==> src/rtl/imem_loader_pkg.sv <==
// Shared definitions for the instruction-memory boot loader and its memory sizing.
// Pure declarations: no latency and no flow-control behaviour of its own.
package imem_loader_pkg;

    localparam int LEN_W      = 16;
    localparam int DEF_ADDR_W = 8;
    localparam int DEF_DEPTH  = 256;

    typedef enum logic [2:0] {
        IDLE  = 3'd0,
        LEN0  = 3'd1,
        LEN1  = 3'd2,
        DATA  = 3'd3,
        CSUM  = 3'd4,
        DONE  = 3'd5,
        ERROR = 3'd6
    } state_t;

endpackage

==> src/rtl/word_packer.sv <==
// Packs four bytes, first byte in bits 7:0, into one 32-bit word.
// The word and its one-cycle pulse are registered on the 4th byte's edge; it never stalls its source.
module word_packer (
    input  logic        clk,
    input  logic        reset,
    input  logic        clear,
    input  logic        byte_vld,
    input  logic [7:0]  byte_dat,
    output logic [1:0]  byte_idx,
    output logic        word_vld,
    output logic [31:0] word_dat
);

    logic [23:0] low_bytes;

    always_ff @(posedge clk or negedge reset) begin
        if (!reset) begin
            byte_idx  <= 2'd0;
            low_bytes <= 24'd0;
            word_vld  <= 1'b0;
            word_dat  <= 32'd0;
        end else begin
            word_vld <= 1'b0;
            if (clear) begin
                byte_idx <= 2'd0;
            end else if (byte_vld) begin
                if (byte_idx == 2'd3) begin
                    word_dat <= {byte_dat, low_bytes};
                    word_vld <= 1'b1;
                    byte_idx <= 2'd0;
                end else begin
                    // Shift right so earlier bytes settle into the low lanes.
                    low_bytes <= {byte_dat, low_bytes[23:8]};
                    byte_idx  <= byte_idx + 2'd1;
                end
            end
        end
    end

endmodule

==> src/rtl/imem_loader.sv <==
// Boot loader: parses a length/data/checksum byte frame into instruction memory writes and releases the CPU on success.
// Memory write appears the cycle after a word's 4th byte; rx_ready never drops inside a frame.
module imem_loader
    import imem_loader_pkg::*;
#(
    parameter int ADDR_W = DEF_ADDR_W,
    parameter int DEPTH  = DEF_DEPTH
) (
    input  logic              clk,
    input  logic              reset,
    input  logic              start,
    input  logic              rx_valid,
    input  logic [7:0]        rx_data,
    output logic              rx_ready,
    output logic              mem_we,
    output logic [ADDR_W-1:0] mem_addr,
    output logic [31:0]       mem_wdata,
    output logic              cpu_hold,
    output logic              busy,
    output logic              done,
    output logic              error,
    output logic [ADDR_W:0]   words_loaded
);

    state_t           state, state_nxt;
    logic [7:0]       len_lo;
    logic [LEN_W-1:0] len;
    logic [7:0]       csum;
    logic [1:0]       byte_idx;
    logic             xfer;
    logic             start_go;
    logic             word_done;
    logic             last_word;
    logic [LEN_W-1:0] len_full;

    assign rx_ready  = (state == LEN0) || (state == LEN1) || (state == DATA) || (state == CSUM);
    assign xfer      = rx_valid && rx_ready;
    assign start_go  = start && ((state == IDLE) || (state == DONE) || (state == ERROR));
    assign word_done = xfer && (state == DATA) && (byte_idx == 2'd3);
    assign len_full  = {rx_data, len_lo};
    assign last_word = (LEN_W'(words_loaded) + 16'd1) == len;

    always_ff @(posedge clk or negedge reset) begin
        if (!reset) state <= IDLE;
        else        state <= state_nxt;
    end

    always_comb begin
        state_nxt = state;
        unique case (state)
            IDLE, DONE, ERROR: if (start) state_nxt = LEN0;
            LEN0:              if (xfer) state_nxt = LEN1;
            LEN1: begin
                if (xfer) begin
                    if ((len_full == '0) || (len_full > LEN_W'(DEPTH))) state_nxt = ERROR;
                    else                                                state_nxt = DATA;
                end
            end
            DATA:              if (word_done && last_word) state_nxt = CSUM;
            CSUM: begin
                if (xfer) state_nxt = (rx_data == csum) ? DONE : ERROR;
            end
            default:           state_nxt = IDLE;
        endcase
    end

    always_ff @(posedge clk or negedge reset) begin
        if (!reset) begin
            busy         <= 1'b0;
            done         <= 1'b0;
            error        <= 1'b0;
            cpu_hold     <= 1'b1;
            len_lo       <= 8'd0;
            len          <= '0;
            csum         <= 8'd0;
            words_loaded <= '0;
            mem_addr     <= '0;
        end else begin
            // Status flags follow the state being entered so they line up with it.
            busy     <= (state_nxt == LEN0) || (state_nxt == LEN1) ||
                        (state_nxt == DATA) || (state_nxt == CSUM);
            done     <= (state_nxt == DONE);
            error    <= (state_nxt == ERROR);
            cpu_hold <= (state_nxt != DONE);
            if (start_go) begin
                words_loaded <= '0;
                csum         <= 8'd0;
                len          <= '0;
            end
            if (xfer && (state == LEN0)) begin
                len_lo <= rx_data;
                csum   <= csum ^ rx_data;
            end
            if (xfer && (state == LEN1)) begin
                len  <= len_full;
                csum <= csum ^ rx_data;
            end
            if (xfer && (state == DATA)) csum <= csum ^ rx_data;
            if (word_done) begin
                mem_addr     <= words_loaded[ADDR_W-1:0];
                words_loaded <= words_loaded + 1'b1;
            end
        end
    end

    word_packer u_packer (
        .clk      (clk),
        .reset    (reset),
        .clear    (start_go),
        .byte_vld (xfer && (state == DATA)),
        .byte_dat (rx_data),
        .byte_idx (byte_idx),
        .word_vld (mem_we),
        .word_dat (mem_wdata)
    );

endmodule

==> config.mk <==
export PLATFORM = ihp-sg13g2
export DESIGN_NAME = imem_loader
export DESIGN_NICKNAME = d
export VERILOG_FILES = /design/src/rtl/imem_loader_pkg.sv /design/src/rtl/word_packer.sv /design/src/rtl/imem_loader.sv
export SDC_FILE = /design/constraint.sdc
export NUM_CORES = 1
export LEC_CHECK = 0
export BUFFER_PORTS_ARGS = -buffer_cell sg13g2_buf_2
export CAP_MARGIN = 20
export CORE_MARGIN = 24
export CORE_UTILIZATION = 52
export CTS_CLUSTER_SIZE = 6
export DETAILED_ROUTE_END_ITERATION = 16
export GPL_TIMING_DRIVEN = 0
export PLACE_DENSITY_LB_ADDON = 0.2
export SYNTH_ARGS = -nofsm -noshare
export SYNTH_HDL_FRONTEND = slang
export SYNTH_SLANG_ARGS = --single-unit
==> constraint.sdc <==
create_clock -name clk -period 1.4 [get_ports clk]
set_input_delay 0.21 -clock clk [delete_from_list [all_inputs] [get_ports clk]]
set_output_delay 0.21 -clock clk [all_outputs]
set_load 0.03 [all_outputs]
# Word-level counts from Yosys, hierarchy flattened
# Index checks and enable logic that the tools add are counted.
[word_totals] latchBits=0 wordCells=84 memories=0 romBits=0 ram_bits=0 reg_bits=115 inputBits=12
[classes] eq_ne=16 n_shift=0 n_mux=22 n_addsub=3 magnitude_cmp=1 n_bitwise=3 multipliers=0 reduce_logical=25 div_mod_pow=0
[op_table] cell="$mux W16" count=2
[op_table] cell="$mux W8" count=4
[op_table] cell="$eq A3 B3 Y1 const B" count=6
[op_table] cell="$mux W3" count=6
[op_table] cell="$mux W9" count=2
[op_table] cell="$eq A10 B16 Y1" count=1
[op_table] cell="$gt A16 B9 Y1 const B" count=1
[op_table] cell="$logic_not A16 Y1" count=1
[op_table] cell="$pmux W3 S5" count=1
[op_table] cell="$eq A3 B2 Y1 const B" count=4
[op_table] cell="$add A9 B1 Y10 const B" count=1
[op_table] cell="$add A9 B1 Y9 const B" count=1
[op_table] cell="$logic_or A1 B1 Y1" count=9
[op_table] cell="$eq A8 B8 Y1" count=1
[op_table] cell="$mux W2" count=4
[op_table] cell="$xor A8 B8 Y8" count=1
[op_table] cell="$logic_and A1 B1 Y1" count=7
[op_table] cell="$eq A3 B1 Y1 const B" count=2
[op_table] cell="$reduce_and A3 Y1" count=2
[op_table] cell="$reduce_bool A2 Y1" count=3
[op_table] cell="$reduce_bool A4 Y1" count=1
[op_table] cell="$logic_not A3 Y1" count=1
[op_table] cell="$mux W1" count=3
[op_table] cell="$ne A3 B3 Y1 const B" count=1
[op_table] cell="4 further kinds" count=5

# Longest topological paths before layout
[depth] word_depth=14 depth_mapped=9 depth_no_buf=7

# Modules after synthesis
# From an unflattened synthesis, not the netlist that was laid out.
[hier_totals] cells_unflattened=464 area_unflattened_um2=9581.8
[modules_own_cells] module="imem_loader" instances=1 cells_per_inst=334 area_each_um2=5475.8
[modules_own_cells] module="word_packer" instances=1 cells_per_inst=130 area_each_um2=4106.0

# Worst setup path before layout
# Ideal clock, no wire load.
[synth_path] kind="flip-flop to flip-flop" start="reg words_loaded[1]" end="reg busy" period_less_slack_ns=1.517 path_buffers=3 path_stages_with_launch=10 setup_slack_ns=-0.117 required_time_ns=1.282 arrival_time_ns=1.400 cell_sequence="dfrbpq_1 -> buf_4 -> and3_1 -> buf_4 -> and3_1 -> buf_2 -> mux2_1 -> nor4_2 -> a21oi_2 -> mux2_1"
[synth_between] elab_chain_len=9 elab_cells_between_ends=12
[synth_lines] item="start, declared" line="imem_loader.sv:22" text="output logic [ADDR_W:0] words_loaded"
[synth_lines] item="start signal, assigned" line="imem_loader.sv:101" text="words_loaded <= words_loaded + 1'b1;"
[synth_lines] item="$add A9 B1 Y10 *" line="imem_loader.sv:41" text="assign last_word = (LEN_W'(words_loaded) + 16'd1) == len;"
[synth_lines] item="$eq A10 B16 Y1 *" line="imem_loader.sv:41"
[synth_lines] item="$logic_and A1 B1 Y1 *" line="imem_loader.sv:59" text="DATA: if (word_done && last_word) state_nxt = CSUM;"
[synth_lines] item="$mux W3 *" line="imem_loader.sv:59"
[synth_lines] item="$pmux W3 S5 *" line="imem_loader.sv:50" text="unique case (state)"
[synth_lines] item="$eq A3 B1 Y1 or $eq A3 B2 Y1 (tied branches)" line="imem_loader.sv:80" text="busy <= (state_nxt == LEN0) || (state_nxt == LEN1) ||"
[synth_lines] item="$logic_or A1 B1 Y1 (2 in a row)" line="imem_loader.sv:80"
[synth_lines] item="$logic_or A1 B1 Y1 *" line="imem_loader.sv:81" text="(state_nxt == DATA) || (state_nxt == CSUM);"
[synth_lines] item="end signal, assigned" line="imem_loader.sv:80"
[synth_lines] item="end, declared" line="imem_loader.sv:19" text="output logic busy,"
# Mark *: on every way between the ends. The rest lies on a longest branch, timed or not.
# A chain may end at the register's enable or synchronous reset.

# Worst setup path after layout
[layout_path] start="reg words_loaded[3]" end="reg busy"
# The elaborated chain is that of the path after synthesis.

==> impl_metrics.json <==
{
  "status": "finished, violations left",
  "violations": "fanout limit, setup timing",
  "clock_path_buffers": 3,
  "placedInstanceArea_sq_mm": 0.0103,
  "grt_use_total_pct": 7.16,
  "detail-route-antenna-nets": 0,
  "hp-class": "input pin to flip-flop",
  "nWellTaps": 0,
  "synth_top_area_cell": "dfrbpq_1",
  "fin_ws_ns": -0.0251,
  "insertion_delay_ns": 0.43,
  "setup_viol": 4,
  "syn-cell-area_sq_mm": 0.00947,
  "holdPathEnd": "len[15]$_DFFE_PN0P_",
  "reg2regPathDepth": 7,
  "reg2reg_from": "words_loaded[3]$_DFFE_PN0P_",
  "cap_violations": 0,
  "use_metal4_pct": 0.0805,
  "grt_setup_unrepaired": "true",
  "cts_root_buffer": "buf_4",
  "hpwl_um": 12600,
  "yosysUniqueCellTypes": 32,
  "final_cell_mix": "dfrbpq_1, buf_2, mux2_1",
  "holdCritStartpoint": "rx_data[7]",
  "cpPeakStageDelay_ns": 0.23,
  "synth_flop_cell": "dfrbpq_1",
  "critPathLaunchType": "flip-flop",
  "drv_fanout": 1,
  "antenna_found_initial": 0,
  "post-route-period-util_pct": 102,
  "io_pins": 67,
  "clk_pin_slew_ns": 0.04,
  "use_metal2_pct": 17.5,
  "firstDrtPassIters": 4,
  "fp.dieW_um": 183,
  "initial_utilization_pct": 53.1,
  "dieHeight_um": 183,
  "grtUsagemetal3_pct": 11.7,
  "cp.arrival_ns": 1.73,
  "grt_start_max_net_pins": 17,
  "drv_slew": 0,
  "ys_top_cells_by_area": "dfrbpq_1, mux2_1, o21ai_1, nand2_1, xnor2_1",
  "final_util_pct": 64.2,
  "stdcell_count": 635,
  "syn_inst": 458,
  "pwr_density_cell_mw_per_mm2": 1090,
  "yosysTopAreaCellShare_pct": 59.5,
  "io_buffers": 58,
  "grt-busiest-layer": "Metal2",
  "n_antenna_cell": 0,
  "hold_viol": 0,
  "core_area_sq_mm": 0.0178,
  "crit_path_end_kind": "flip-flop",
  "fillers": 864,
  "final_common_cell": "dfrbpq_1",
  "path_max_fanout": 7,
  "drt_iter0_drc": 177,
  "multi_input_area_sq_mm": 0.00345,
  "rows": 35,
  "cts_tree": "built",
  "ys_ff_latch": 115,
  "finalInstanceArea_sq_mm": 0.0115,
  "fin_nets": 635,
  "cp_top_family": "simple AND/OR/NAND/NOR gates",
  "grt_first_pass_wirelength_um": 27300,
  "slowest_stage": "nor4_2",
  "gp_congestion": 0.512,
  "wirelength_um": 17600,
  "vias": 3804,
  "path_cells": "buf_4 > and2_2 > and3_2 > mux2_1 > nor4_2 > a21oi_2 > mux2_1",
  "grt_overflow": 0,
  "cts_inserted_buffers": 49,
  "drive_gt1_share_pct": 24.1,
  "path_buf_inv": 1,
  "peakVddDrop_mv": 14.7,
  "timing.final.crit_period_ns": 1.43,
  "drcViolationCount": 0,
  "reg2reg_slack_ns": -0.03,
  "cp.required_ns": 1.71,
  "dieArea_sq_mm": 0.0335,
  "rr_endpoint": "busy$_DFF_PN0_",
  "via_per_inst": 5.99,
  "ys_warn_count": 1,
  "post_drt_wl_per_cell_um": 27.7,
  "holdPathStages": 3,
  "cts.sinks": 115,
  "crit_type": "flip-flop to flip-flop",
  "htree_num_levels": 5,
  "leakagePower_nw": 478,
  "max_freq_mhz": 702,
  "worst_pin_slew_ns": 0.258,
  "fin_skew_ns": 0.00917,
  "syn-num-nets": 470,
  "grt_pass1_vias": 4062,
  "seq_area_frac_synth_pct": 59.5,
  "finalPower_w": 0.0125,
  "cpMostUsedCell": "mux2_1",
  "cts_hold_buf": 0,
  "syn2layout_area_growth_pct": 21.0,
  "slew_headroom_pct": 89.7,
  "syn_area_per_cell_sq_um": 20.7,
  "regArea_sq_mm": 0.00564,
  "place_inst": 555,
  "hold_ws_ns": 0.0599
}
[layout make-up]
class	count	share of cell area (%)
clock buffer	50	7.54
clock inverter	13	0.617
buffer	34	2.77
timing repair buffer	119	9.26
sequential	115	49.2
multi-input combinational	295	30.1
inverter	9	0.475
[how the worst max path moves through the flow]
stage	from	endpoint	cells past startpoint	slack, ns
4_1_cts	words_loaded[0]$_DFFE_PN0P_	busy$_DFF_PN0_	8	-0.05
2_1_floorplan	words_loaded[2]$_DFFE_PN0P_	busy$_DFF_PN0_	9	-0.02
3_3_place_gp	reset	mem_addr[1]$_DFFE_PN0P_	1	-0.45
3_5_place_dp	words_loaded[0]$_DFFE_PN0P_	busy$_DFF_PN0_	10	-0.30
5_1_grt	state[0]$_DFF_PN0_	csum[0]$_DFFE_PN0P_	11	-0.10
6_report	words_loaded[3]$_DFFE_PN0P_	busy$_DFF_PN0_	7	-0.03
[cells by family after synthesis]
| family | share of synthesized area [%] |
|---|---|
| simple gates | 12.2 |
| mux | 14.4 |
| flops | 59.5 |
| buf+inv | 4.29 |
| compound gates | 7.34 |
| xor+xnor | 2.30 |
[worst reg2reg max path, delay by kind of cell, from the launching register on]
family          cells  stage delay (ns)
flops               1             0.19
buf+inv             1             0.11
compound gates      1             0.16
simple gates        3             0.51
mux                 2             0.35
[Yosys cell counts (all sizes together), types with 2 or more instances]
cell and count:
inv 9, nor3 3, o21ai 52, a21o 4, xnor2 13, nand4 6, a21oi 14, nor2 21
nor4 8, nand3 8, nand2 43, mux2 75, nand3b 3, a221oi 2, and3 3, buf 39
nor2b 12, nand2b 16, dfrbpq 115, and2 7, xor2 2
[power breakdown]
group | switching (W) | internal [W] | total, W
combinational | 0.00158 | 0.00138 | 0.00295
clock | 0.00105 | 0.00173 | 0.00278
sequential | 0.000522 | 0.00629 | 0.00681
total | 0.00314 | 0.00939 | 0.0125
[metrics by stage]
stage | TNS [ns] | setup slack (ns)
global route | -2.04 | -0.104
finish | -0.0718 | -0.0251
floorplan | -0.0157 | -0.0157
detailed placement | -11.64 | -0.298
global placement | -47.72 | -0.451
CTS | -0.109 | -0.0450
[repair_timing]
| action | in CTS | in global routing |
|---|---|---|
| pin swaps | 5 | 6 |
| gates resized for setup | 21 | 18 |
| setup buffers | 12 | 11 |
| endpoints found under the setup margin | 66 | 66 |
[registers in the layout, summed over array words and instances (netlist names), 2 cells and up]
register	cells
csum	8
u_packer.low_bytes	24
mem_addr	8
u_packer.byte_idx	2
state	3
words_loaded	9
len	16
u_packer.word_dat	32
len_lo	8
[layer usage]
| metal | vias to the layer above | routed length (um) |
|---|---|---|
| Metal5 | - | 0 |
| Metal4 | 0 | 262 |
| Metal3 | 58 | 8070 |
| Metal2 | 1734 | 9280 |
| Metal1 | 2012 | - |
Note: power is estimated with default switching activity, not from simulation.
